[src/rtl/div_ctrl_pkg.sv]
// ---------------------------------------------------------------------------
// div_ctrl_pkg
// Shared definitions for the divider-sharing controller: FSM state encoding,
// default datapath width and the quotient reported for a zero divisor.
// ---------------------------------------------------------------------------
package div_ctrl_pkg;

   localparam int DEF_WIDTH = 16;

   typedef enum logic [1:0] {
      IDLE = 2'd0,
      EXEC = 2'd1,
      RESP = 2'd2
   } state_t;

   // Wide enough for any supported WIDTH; users slice [WIDTH-1:0].
   localparam logic [63:0] DIV_ZERO_QUOTIENT = '1;

endpackage

[src/rtl/unsigned_div.sv]
// ---------------------------------------------------------------------------
// unsigned_div
// Purely combinational restoring divider.
//   dividend, divisor : WIDTH-bit unsigned operands
//   quotient          : dividend / divisor (all ones when divisor is zero)
//   remainder         : dividend % divisor (dividend when divisor is zero)
// ---------------------------------------------------------------------------
module unsigned_div #(
   parameter int WIDTH = 16
) (
   input  logic [WIDTH-1:0] dividend,
   input  logic [WIDTH-1:0] divisor,
   output logic [WIDTH-1:0] quotient,
   output logic [WIDTH-1:0] remainder
);

   logic [WIDTH:0] w_rem;

   always_comb begin
      w_rem    = '0;
      quotient = '0;
      for (int i = WIDTH - 1; i >= 0; i--) begin
         w_rem = {w_rem[WIDTH-1:0], dividend[i]};
         if (w_rem >= {1'b0, divisor}) begin
            w_rem       = w_rem - {1'b0, divisor};
            quotient[i] = 1'b1;
         end
      end
      remainder = w_rem[WIDTH-1:0];
   end

endmodule

[src/rtl/div_share_ctrl.sv]
// ---------------------------------------------------------------------------
// div_share_ctrl
// Shares one combinational unsigned_div between two requesters with
// round-robin arbitration and a single tagged response channel.
//
// Ports:
//   clk, rst                  clock / asynchronous active-high reset
//   req_valid[1:0]            per-requester request valid
//   req_ready[1:0]            per-requester accept (one-hot or zero)
//   req_dividend/req_divisor  lane i in bits [i*WIDTH +: WIDTH]
//   rsp_valid / rsp_ready     response handshake
//   rsp_id                    requester the response belongs to
//   rsp_quotient/remainder    result, held after handshake
//   rsp_div_zero              divisor was zero
//   busy                      controller not idle
//
// state | meaning
// ------+---------------------------------------------------------------
// IDLE  | arbitrate, accept one request
// EXEC  | latched operands settle through the divider, count down
// RESP  | response presented, wait for rsp_ready
// ---------------------------------------------------------------------------
module div_share_ctrl
   import div_ctrl_pkg::*;
#(
   parameter int WIDTH         = DEF_WIDTH,
   parameter int SETTLE_CYCLES = 2
) (
   input  logic               clk,
   input  logic               rst,
   input  logic [1:0]         req_valid,
   output logic [1:0]         req_ready,
   input  logic [2*WIDTH-1:0] req_dividend,
   input  logic [2*WIDTH-1:0] req_divisor,
   output logic               rsp_valid,
   input  logic               rsp_ready,
   output logic               rsp_id,
   output logic [WIDTH-1:0]   rsp_quotient,
   output logic [WIDTH-1:0]   rsp_remainder,
   output logic               rsp_div_zero,
   output logic               busy
);

   localparam int CNT_W = (SETTLE_CYCLES > 1) ? $clog2(SETTLE_CYCLES) : 1;
   localparam logic [CNT_W-1:0] CNT_INIT = CNT_W'(SETTLE_CYCLES - 1);

   state_t             r_state;
   state_t             w_next_state;
   logic [WIDTH-1:0]   r_dividend;
   logic [WIDTH-1:0]   r_divisor;
   logic               r_id;
   logic               r_last_grant;
   logic [CNT_W-1:0]   r_cnt;
   logic               r_rsp_id;
   logic [WIDTH-1:0]   r_rsp_q;
   logic [WIDTH-1:0]   r_rsp_r;
   logic               r_rsp_dz;

   logic               w_grant;
   logic               w_accept;
   logic               w_div_zero;
   logic               w_cnt_done;
   logic [WIDTH-1:0]   w_sel_dividend;
   logic [WIDTH-1:0]   w_sel_divisor;
   logic [WIDTH-1:0]   w_div_q;
   logic [WIDTH-1:0]   w_div_r;

   // Lone requester wins; on contention the one not served last wins.
   always_comb begin
      w_grant = 1'b0;
      if (req_valid == 2'b11) begin
         w_grant = ~r_last_grant;
      end else begin
         w_grant = req_valid[1];
      end
   end

   assign w_accept       = (r_state == IDLE) && (req_valid != 2'b00);
   assign req_ready      = w_accept ? (w_grant ? 2'b10 : 2'b01) : 2'b00;
   assign w_sel_dividend = w_grant ? req_dividend[2*WIDTH-1:WIDTH] : req_dividend[WIDTH-1:0];
   assign w_sel_divisor  = w_grant ? req_divisor[2*WIDTH-1:WIDTH]  : req_divisor[WIDTH-1:0];
   assign w_div_zero     = (w_sel_divisor == '0);
   assign w_cnt_done     = (r_cnt == '0);

   unsigned_div #(
      .WIDTH (WIDTH)
   ) u_div (
      .dividend  (r_dividend),
      .divisor   (r_divisor),
      .quotient  (w_div_q),
      .remainder (w_div_r)
   );

   always_comb begin
      w_next_state = r_state;
      case (r_state)
         IDLE: begin
            if (w_accept) begin
               w_next_state = w_div_zero ? RESP : EXEC;
            end
         end
         EXEC: begin
            if (w_cnt_done) begin
               w_next_state = RESP;
            end
         end
         RESP: begin
            if (rsp_ready) begin
               w_next_state = IDLE;
            end
         end
         default: w_next_state = IDLE;
      endcase
   end

   always_ff @(posedge clk or posedge rst) begin
      if (rst) begin
         r_state <= IDLE;
      end else begin
         r_state <= w_next_state;
      end
   end

   always_ff @(posedge clk or posedge rst) begin
      if (rst) begin
         r_dividend   <= '0;
         r_divisor    <= '0;
         r_id         <= 1'b0;
         r_last_grant <= 1'b1;
         r_cnt        <= '0;
         r_rsp_id     <= 1'b0;
         r_rsp_q      <= '0;
         r_rsp_r      <= '0;
         r_rsp_dz     <= 1'b0;
      end else begin
         case (r_state)
            IDLE: begin
               if (w_accept) begin
                  r_dividend   <= w_sel_dividend;
                  r_divisor    <= w_sel_divisor;
                  r_id         <= w_grant;
                  r_last_grant <= w_grant;
                  r_cnt        <= CNT_INIT;
                  // Zero divisor bypasses the divider entirely.
                  if (w_div_zero) begin
                     r_rsp_id <= w_grant;
                     r_rsp_q  <= DIV_ZERO_QUOTIENT[WIDTH-1:0];
                     r_rsp_r  <= w_sel_dividend;
                     r_rsp_dz <= 1'b1;
                  end
               end
            end
            EXEC: begin
               if (w_cnt_done) begin
                  r_rsp_id <= r_id;
                  r_rsp_q  <= w_div_q;
                  r_rsp_r  <= w_div_r;
                  r_rsp_dz <= 1'b0;
               end else begin
                  r_cnt <= r_cnt - 1'b1;
               end
            end
            default: ;
         endcase
      end
   end

   assign rsp_valid     = (r_state == RESP);
   assign rsp_id        = r_rsp_id;
   assign rsp_quotient  = r_rsp_q;
   assign rsp_remainder = r_rsp_r;
   assign rsp_div_zero  = r_rsp_dz;
   assign busy          = (r_state != IDLE);

endmodule

[config.mk]
export PLATFORM = asap7
export DESIGN_NAME = div_share_ctrl
export DESIGN_NICKNAME = d
export VERILOG_FILES = /design/src/rtl/div_ctrl_pkg.sv /design/src/rtl/unsigned_div.sv /design/src/rtl/div_share_ctrl.sv
export SDC_FILE = /design/constraint.sdc
export NUM_CORES = 1
export LEC_CHECK = 0
export BUFFER_PORTS_ARGS = -buffer_cell BUFx4_ASAP7_75t_R
export CAP_MARGIN = 20
export CORE_UTILIZATION = 35
export CORNER = TC
export CTS_CLUSTER_SIZE = 16
export DETAILED_ROUTE_END_ITERATION = 16
export GPL_TIMING_DRIVEN = 0
export HOLD_SLACK_MARGIN = 5.0
export PLACE_DENSITY = 0.65
export SYNTH_ARGS = -nofsm -noshare
export SYNTH_HDL_FRONTEND = slang
export SYNTH_SLANG_ARGS = --single-unit
[constraint.sdc]
# times in ps, capacitances in fF
create_clock -name clk -period 3140 [get_ports clk]
set_clock_uncertainty 20 [all_clocks]
set_input_delay 628 -clock clk [delete_from_list [all_inputs] [get_ports clk]]
set_output_delay 628 -clock clk [all_outputs]
set_load 2 [all_outputs]
==> results of run 1 <==
-- cell families after synthesis --
| kind of cell | after synthesis | synth area share, % |
|---|---|---|
| and+or+nand+nor | 885 | 33.02 |
| AOI/OAI and AO/OA | 738 | 36.42 |
| buffers and inverters | 278 | 6.991 |
| xor gates and xnor gates | 159 | 9.879 |
| DFF | 71 | 10.42 |
| adders and majority gates | 57 | 3.261 |
| other | 1 | 0.01693 |
-- synthesized netlist by cell type, drive strengths merged (31+ instances only) --
library cell  instances  share of area (%)
AND2                185                6.3
AND3                116                4.0
AND4                 57                2.3
AO21                181                6.1
AO211                39                3.5
AO221                50                2.8
AOI21                54                2.4
BUF                 162                5.0
DFFASRHQN            71                 10
INV                 116                2.0
MAJ                  44                2.2
NAND2               171                5.8
NAND3                34                2.2
NOR2                 61                2.1
OA21                126                5.0
OA211                60                2.7
OAI21                46                2.1
OR2                  52                1.8
OR3                 103                3.5
OR4                  50                2.0
XNOR2               128                8.0
XOR2                 31                1.9
-- cells in the final DEF (no fill, tap or decap), types with 97 or more instances in the layout --
| cell | netlist | routed |
|---|---|---|
| XNOR2x2 | 126 | 126 |
| INVx1 | 115 | 108 |
| BUFx4 | 0 | 106 |
| NAND2x1 | 169 | 166 |
| OA21x2 | 126 | 126 |
| AND2x2 | 182 | 176 |
| OR3x1 | 100 | 97 |
| BUFx3 | 19 | 189 |
| AND3x1 | 115 | 106 |
| AO21x1 | 179 | 169 |
| BUFx2 | 130 | 113 |
-- per-layer routing --
layer,wire [microns],global-route usage (%),vias to the layer above,part of all wire (%)
M1,-,-,8746,-
M2,2901,25.02,13480,36
M3,4132,23.47,1955,51
M4,886,2.074,214,11
M5,228,2.061,2,2.8
M6,0,0,0,0
M7,0,0,-,0
-- worst min path at each step --
| stage | startpoint | end | slack (ps) | cells after the start |
|---|---|---|---|---|
| floorplan | rsp_quotient[14] | rsp_quotient[14] | 35 | 1 |
| global placement | rsp_quotient[2] | rsp_quotient[2] | 37 | 1 |
| detailed placement | rsp_quotient[3] | rsp_quotient[3] | 38 | 1 |
| CTS | rsp_quotient[3] | rsp_quotient[3] | 37 | 1 |
| global route | rsp_quotient[3] | rsp_quotient[3] | 39 | 1 |
| finish | rsp_quotient[2] | rsp_quotient[2] | 37 | 1 |
-- metrics by stage --
step           std cells  utilization, %  setup slack, ps  cell area (sq um)
2_1_floorplan       2259               -           -139.7              262.0
3_3_place_gp        2616           38.27           -400.8              280.1
3_5_place_dp        2618           38.36           -416.2              280.8
4_1_cts             2784           41.06           -60.50              300.6
5_1_grt             2821           41.54           -134.3              304.0
6_report            2821           41.54           -70.03              304.0
-- worst register-to-register path, delay by kind of cell, from the launching register on --
family	cells	stage delay, ps
compound gates	50	1552
xor+xnor	10	365
fa+ha+maj	5	139
buf+inv	16	346
flops	1	64
simple gates	24	705
-- state kept, by name (all words and copies together) (netlist names) --
name	count
rsp_quotient	16
r_last_grant	1
r_state	2
r_dividend	16
r_cnt	1
r_id	1
rsp_remainder	16
rsp_div_zero	1
rsp_id	1
r_divisor	16
-- layout make-up --
class                           instances  area (sq um)  share of cell area, %
Multi-Input combinational cell       1840         215.3                  70.81
Clock buffer                            9         1.575                 0.5179
Tap cell                              251         7.319                  2.407
Clock inverter                          7         1.677                 0.5515
Buffer                                149         12.71                  4.182
Inverter                              116         5.220                  1.717
Tie cell                               71         3.106                  1.021
Timing Repair Buffer                  307         30.22                  9.941
Sequential cell                        71         26.91                  8.853
-- timing repair --
| item | 4_1_cts | 5_1_grt |
|---|---|---|
| setup buffers | 152 | 43 |
| endpoints found under the setup margin | 18 | 17 |
| gates cloned | 4 | 1 |
| resized for setup | 76 | 15 |
| pin swaps | 145 | 101 |
==> flow_summary.yaml, run 1 <==
drt:
  drc: 0
  finalWirelength_microns: 8148
  first_pass_iters: 4
  ant_nets: 0
  detail_route.wl_per_cell_microns: 2.888
  vias_per_cell: 8.648
  drtIter0Drc: 638
  routed-via-count: 24400
setup_path:
  cpPeakStageDelay_ps: 64
  reg2reg_depth: 105
  setup.worst_path.start: "r_divisor[4]"
  reg2reg_slack_ps: -70
  regToRegStartpoint: "r_divisor[4]"
  worst-setup-path-type: "flip-flop to flip-flop"
  cp-start-kind: "flip-flop"
  worstReg2RegEnd: "rsp_remainder[4]"
  cp_max_fo: 7
  crit_path_end_kind: "flip-flop"
  critPathMostFrequentCell: "OA211x2"
  crit_slowest_cell: "DFFASRHQNx1"
  arrival_ps: 3227
  crit_cells: 105
  path_buf_inv: 16
  cp.required_ps: 3157
  worstSetupEndpoint: "rsp_remainder[4]"
  critPathTopFamily: "compound AO/OA/AOI/OAI gates"
timing:
  finalSetupViolations: 17
  hold_slack_ps: 36.65
  fin_crit_ps: 3210
  setup_slack_ps: -70.03
  rsz0062_at_grt: "yes"
  hold_violations: 0
  finalCritPeriodShare_pct: 102.2
  max-slew-margin-rel_pct: 46.27
  maxSlewViolCount: 0
  fmax_ghz: 0.3115
  setup_tns_ps: -880.5
  worst-slew-pin-transition_ps: 171.9
yosys:
  synth_flop_cell: "DFFASRHQNx1"
  synth_warnings: 1
  yosysUniqueCellTypes: 55
  avgSynthCellArea_sq_um: 0.1181
  yosys_register_bits: 71
  syn-instance-count: 2189
  synth_area_sq_um: 258.4
  ys_seq_area_share_pct: 10.42
  ys_async_sr_fraction_pct: 100.0
finish:
  diodes: 0
  fin_nets: 2647
  fillers: 3468
  drive_gt1_share_pct: 48.95
  area_growth_pct: 17.65
clocking:
  clk_pin_slew_ps: 21
  clk_latency_ps: 61
  h-tree-depth: 3
  tritoncts: "done"
  cts_num_sinks: 71
  root_buffer: "BUFx8"
  postCtsHoldBufs: 0
  cts_buffer_depth: 2
  cts_made_buffers: 9
floorplanning:
  die_area_sq_um: 851.0
  ioPinCount: 107
  design.core.area_sq_um: 731.9
  die_height_microns: 29.17
  die_w_microns: 29.17
  start_util_pct: 35.31
  fp-row-count: 100
global_route:
  grt_max_degree: 30
  grt_pass1_wl_microns: 11970
  grt_pass1_vias: 21440
  grtUsageTotal_pct: 10.91
  grt_overflow: 0
worst_hold_path:
  min_path_type: "flip-flop to flip-flop"
place:
  gp_congestion: 0.6116
  numPortBuffers: 106
  hpwl_microns: 6248
status:
  status: "finished with violations"
  violations: "setup timing"
job:
  cap_viol_max_count: 0
Power of run 1 is left out: the tool's default activity adds up to more than one toggle a clock period on the data nets, which glitch-free logic cannot reach.
==> inputs of run 2 (changes only) <==
Settings changed: ABC_AREA set to 1, PLACE_DENSITY 0.65 to 0.64.
==> run 2 against run 1 <==
The run now ends clean. Hold slack gained 1.0 ps. First-iteration DRC count shrank 56%. Via count shrank 5.2%. Maximum frequency grew 6.0%. Largest cell class unchanged. Wire length shrank 7.8%. Synthesized area grew 9.0%.
==> flow_summary.yaml, run 2 <==
status:
  status: "finished, final reports clean"
clocking:
  clk_pin_slew_ps: 18
  tritoncts: "done"
  h-tree-depth: 3
  cts_num_sinks: 71
  cts_buffer_depth: 2
  cts_made_buffers: 9
  root_buffer: "BUFx8"
  clk_latency_ps: 59
drt:
  detail_route.wl_per_cell_microns: 2.346
  m2_length_microns: 3074
  finalWirelength_microns: 7513
  m4WireLength_microns: 656
  vias_per_cell: 7.222
  drtIter0Drc: 280
  routed-via-count: 23130
  dr_wl_m3_microns: 3684
  first_pass_iters: 4
  ant_nets: 0
  drc: 0
  highest_layer: "M5"
yosys:
  syn-instance-count: 2672
  yosysUniqueCellTypes: 36
  synth_area_sq_um: 281.7
  synth_most_common_cell: "NAND2x1"
  netlist_top_cells_area: "AOI21x1, OAI21x1, NAND2x1, NOR2x1, DFFASRHQNx1"
  yosys_register_bits: 71
  avgSynthCellArea_sq_um: 0.1054
  yosys.area.top_type: "AOI21x1"
  synth_top_area_share_pct: 16.32
  ys_async_sr_fraction_pct: 100.0
  netlist_top_cells_count: "NAND2x1, NOR2x1, INVx1, AOI21x1, OAI21x1"
  synth_warnings: 1
  ys_seq_area_share_pct: 9.556
  synth_flop_cell: "DFFASRHQNx1"
setup_path:
  worstReg2RegEnd: "rsp_remainder[0]"
  setup.worst_path.start: "r_divisor[14]"
  cp-start-kind: "flip-flop"
  regToRegStartpoint: "r_divisor[14]"
  reg2reg_slack_ps: 112
  cpPeakStageDelay_ps: 61
  reg2reg_depth: 116
  critPathMostFrequentCell: "OAI21x1"
  worst-setup-path-type: "flip-flop to flip-flop"
  arrival_ps: 3049
  cp_max_fo: 10
  cp.required_ps: 3161
  crit_slowest_cell: "DFFASRHQNx1"
  crit_path_end_kind: "flip-flop"
  worstSetupEndpoint: "rsp_remainder[0]"
finish:
  multi_input_area_sq_um: 227.4
  design_area_sq_um: 314.6
  final_cell_mix: "NAND2x1, NOR2x1, INVx1, AOI21x1, OAI21x1"
  diodes: 0
  area_growth_pct: 11.71
  finish.utilization_pct: 39.60
  fillers: 4183
  regArea_sq_um: 26.91
  drive_gt1_share_pct: 20.12
  fin_nets: 3019
  final_common_cell: "NAND2x1"
global_route:
  grt_pass1_wl_microns: 11230
  grt_overflow: 0
  grtUsageTotal_pct: 9.610
  grt_pass1_vias: 20260
  grt_max_degree: 30
floorplanning:
  fp-row-count: 104
  design.core.area_sq_um: 794.6
  start_util_pct: 35.45
  ioPinCount: 107
  die_w_microns: 30.37
  die_height_microns: 30.37
  die_area_sq_um: 922.2
timing:
  worst-slew-pin-transition_ps: 187.0
  setup_tns_ps: 0
  hold_violations: 0
  max-slew-margin-rel_pct: 41.56
  maxSlewViolCount: 0
  fin_crit_ps: 3028
  finalCritPeriodShare_pct: 96.42
  finalSetupViolations: 0
  setup_slack_ps: 112.5
  fmax_ghz: 0.3303
place:
  hpwl_microns: 6188
  dp_slack_ps: -107.3
  dpl_cell_area_sq_um: 303.8
  numPortBuffers: 106
  gp_congestion: 0.6002
job:
  cap_viol_max_count: 0
worst_hold_path:
  min_path_type: "flip-flop to flip-flop"
## run 2: changes by cell type after synthesis, sizes merged, moves of 99 or more
cell,delta
AND3,-104
AO21,-112
AOI21,+340
INV,+289
NAND2,+249
NOR2,+355
OA21,-117
OAI21,+329
OR3,-99
XNOR2,-109
## run 2: what timing repair did
action	in CTS	in global routing
resized for setup	3	15
gates cloned	0	0
setup endpoints to repair	17	17
endpoints found under the hold margin	0	0
pin swaps	8	26
hold buffers	0	0
setup buffers	14	62
## run 2: through the flow
step / std cells / hold slack, ps
3_5_place_dp: 3111 / 38.14
4_1_cts: 3141 / 37.46
3_3_place_gp: 3109 / 37.79
5_1_grt: 3203 / 39.36
2_1_floorplan: 2742 / 35.43
6_report: 3203 / 37.66
## run 2: worst max-delay path: cells and delay by family, from the launching register on
kind,cells,cell delay (ps)
AOI/OAI and AO/OA,35,823
xor gates and xnor gates,6,230
adders and majority gates,4,128
buffers and inverters,22,553
DFF,1,61
and+or+nand+nor,49,1148
## run 2: cell families (layout without fill, tap and decap cells)
group,count (synthesis),after routing,share of synthesized area (%)
simple gates,1061,1061,36.05
compound gates,883,883,36.25
buf+inv,513,713,9.908
xor+xnor,118,118,6.719
flops,71,71,9.556
fa+ha+maj,25,25,1.501
other cells,1,71,0.01553
## run 2: final cells by class
class / count / share of cell area, %
tie: 71 / 0.9870
tap: 261 / 2.419
buffer: 108 / 3.230
clock buffer: 9 / 0.5005
clock inverter: 7 / 0.4356
sequential: 71 / 8.554
inverter: 405 / 5.686
multi-input combinational: 2087 / 72.28
timing repair buffer: 184 / 5.904
## run 2: worst min path at each step
stage / to / start / cells after the start
final: rsp_quotient[14] / rsp_quotient[14] / 1
after global placement: rsp_quotient[14] / rsp_quotient[14] / 1
after global routing: rsp_quotient[6] / rsp_quotient[6] / 1
after CTS: rsp_quotient[14] / rsp_quotient[14] / 1
after floorplan: rsp_quotient[14] / rsp_quotient[14] / 1
after detailed placement: rsp_quotient[14] / rsp_quotient[14] / 1
## run 2: per-layer routing
layer | track usage, % | up-vias
M7 | 0 | -
M6 | 0 | 0
M5 | 0.8988 | 0
M4 | 1.653 | 104
M3 | 19.80 | 1130
M2 | 23.95 | 12900
M1 | - | 9001
Power of run 2 is left out for the same reason.
==> inputs of run 3 (changes only) <==
Settings changed: SYNTH_HIERARCHICAL set to 1, SYNTH_MINIMUM_KEEP_SIZE set to 0, TNS_END_PERCENT set to 5.
==> run 3 against run 2 <==
Global-route usage down 0.82 points. Wire length up 4.2%. First-iteration DRC count down 17%. Highest routed layer is now M7. Register-to-register slack about the same.
==> flow_summary.yaml, run 3 <==
setup_path:
  reg2reg_depth: 125
  crit_cells: 125
  crit_path_end_kind: "flip-flop"
  cpPeakStageDelay_ps: 56
  worst-setup-path-type: "flip-flop to flip-flop"
  path_buf_inv: 29
  crit_slowest_cell: "DFFASRHQNx1"
  cp_max_fo: 10
  cp-start-kind: "flip-flop"
  arrival_ps: 3047
  cp.required_ps: 3161
  critPathTopFamily: "simple AND/OR/NAND/NOR gates"
  critPathMostFrequentCell: "OAI21x1"
yosys:
  yosys_register_bits: 71
  ys_seq_area_share_pct: 8.208
  netlist_top_cells_area: "OAI21x1, AOI21x1, NOR2x1, NAND2x1, DFFASRHQNx1"
  syn-instance-count: 2984
  synth_warnings: 33
  synth_flop_cell: "DFFASRHQNx1"
  synth_area_sq_um: 327.9
  synth_most_common_cell: "INVx1"
  ys_async_sr_fraction_pct: 100.0
  avgSynthCellArea_sq_um: 0.1099
  yosysUniqueCellTypes: 45
  netlist_top_cells_count: "INVx1, OAI21x1, NOR2x1, NAND2x1, AOI21x1"
  yosys.area.top_type: "OAI21x1"
  synth_top_area_share_pct: 15.72
finish:
  diodes: 0
  fin_nets: 3318
  drive_gt1_share_pct: 22.99
  regArea_sq_um: 26.91
  final_common_cell: "INVx1"
  fillers: 4941
  final_cell_mix: "INVx1, OAI21x1, NOR2x1"
  area_growth_pct: 9.902
  multi_input_area_sq_um: 257.2
  final_cell_count_no_fill: 3524
clocking:
  postCtsHoldBufs: 0
  clk_pin_slew_ps: 18
  cts_num_sinks: 71
  root_buffer: "BUFx8"
  cts_buffer_depth: 2
  clk_latency_ps: 58
  tritoncts: "done"
  h-tree-depth: 3
  cts_made_buffers: 9
timing:
  hold_violations: 0
  fmax_ghz: 0.3305
  finalSetupViolations: 0
  worst-slew-pin-transition_ps: 120.6
  fin_crit_ps: 3026
  maxSlewViolCount: 0
  setup_tns_ps: 0
  hold_slack_ps: 39.64
  finalCritPeriodShare_pct: 96.37
  max-slew-margin-rel_pct: 62.33
global_route:
  grt_pass1_wl_microns: 11940
  grt_pass1_vias: 21980
  grtUsageTotal_pct: 8.793
  grt_max_degree: 28
  grt_overflow: 0
drt:
  drtIter0Drc: 232
  drc: 0
  ant_nets: 0
  finalWirelength_microns: 7827
  detail_route.wl_per_cell_microns: 2.221
  first_pass_iters: 4
  routed-via-count: 24330
  vias_per_cell: 6.903
status:
  status: "finished, final reports clean"
floorplanning:
  die_area_sq_mm: 0.001063
  die_w_microns: 32.61
  die_height_microns: 32.61
  ioPinCount: 107
  design.core.area_sq_um: 932.5
  start_util_pct: 35.17
  fp-row-count: 113
place:
  gp_congestion: 0.6039
  numPortBuffers: 106
  dp.cells: 3445
  hpwl_microns: 6755
worst_hold_path:
  min_path_type: "flip-flop to flip-flop"
  min_path_cells: 1
job:
  cap_viol_max_count: 0
[run 3: changes by cell type after synthesis, sizes merged, moves of 43 or more]
cell,change
AOI21,-43
OAI21,+67
NAND3,+45
NOR2,+87
NAND2,+98
INV,+87
[run 3: worst reg2reg max path, delay by kind of cell (launching register included)]
kind	cells	stage delay (ps)
AND/OR/NAND/NOR	51	1132
AO/OA/AOI/OAI	39	878
buffers and inverters	29	713
adder cells (fa/ha/maj)	4	133
XOR/XNOR	2	77
flip-flops	1	56
[run 3: final cells by class]
| class | count | share of cell area [%] |
|---|---|---|
| buffer | 130 | 6.157 |
| clock buffer | 9 | 0.4369 |
| clock inverter | 7 | 0.3843 |
| inverter | 492 | 6.230 |
| multi-input combinational | 2291 | 71.37 |
| sequential | 71 | 7.468 |
| tap | 283 | 2.290 |
| tie | 71 | 0.8617 |
| timing repair buffer | 170 | 4.806 |
[run 3: cells by family after synthesis]
logic type                 Yosys count  synth area share, %
AOI/OAI and AO/OA                  884                30.93
xor gates and xnor gates           131                6.411
adders and majority gates           17               0.9737
buffers and inverters              622                13.59
DFF                                 71                8.208
other                                1              0.01334
and+or+nand+nor                   1258                39.88
[run 3: metrics by stage]
| stage | setup WS, ps | util, % | instance area, sq um |
|---|---|---|---|
| 2_1_floorplan | 181.1 | - | 331.0 |
| 3_3_place_gp | -154.7 | 37.54 | 350.1 |
| 3_5_place_dp | -167.6 | 37.61 | 350.7 |
| 4_1_cts | 5.438 | 38.10 | 355.3 |
| 5_1_grt | -12.84 | 38.65 | 360.4 |
| 6_report | 113.9 | 38.65 | 360.4 |
[run 3: path summary, 6_finish.rpt]
check | startpoint | end | slack, ps
min in group asynchronous | rst | r_cnt | 575
hold reg to reg | rsp_div_zero | rsp_div_zero | 40
max in group asynchronous | rst | rsp_quotient[4] | 2421
setup reg to reg | r_divisor[12] | rsp_remainder[10] | 114
setup / recovery | r_divisor[12] | rsp_remainder[10] | 114
hold / removal | rsp_div_zero | rsp_div_zero | 40
[run 3: what timing repair did]
action / CTS / global route
endpoints found under the setup margin: 17 / 17
pin swaps: 8 / 28
cloned: 0 / 3
setup buffers: 16 / 44
gates resized for setup: 1 / 19
[run 3: layer usage]
metal	track usage (%)	share of wire [%]	routed length, microns
M7	0.07267	0.089	7
M6	0.09815	0.13	10
M2	21.50	42	3273
M5	0.7196	1.1	86
M4	1.645	6.5	508
M3	18.40	50	3941
Power of run 3 is left out for the same reason.
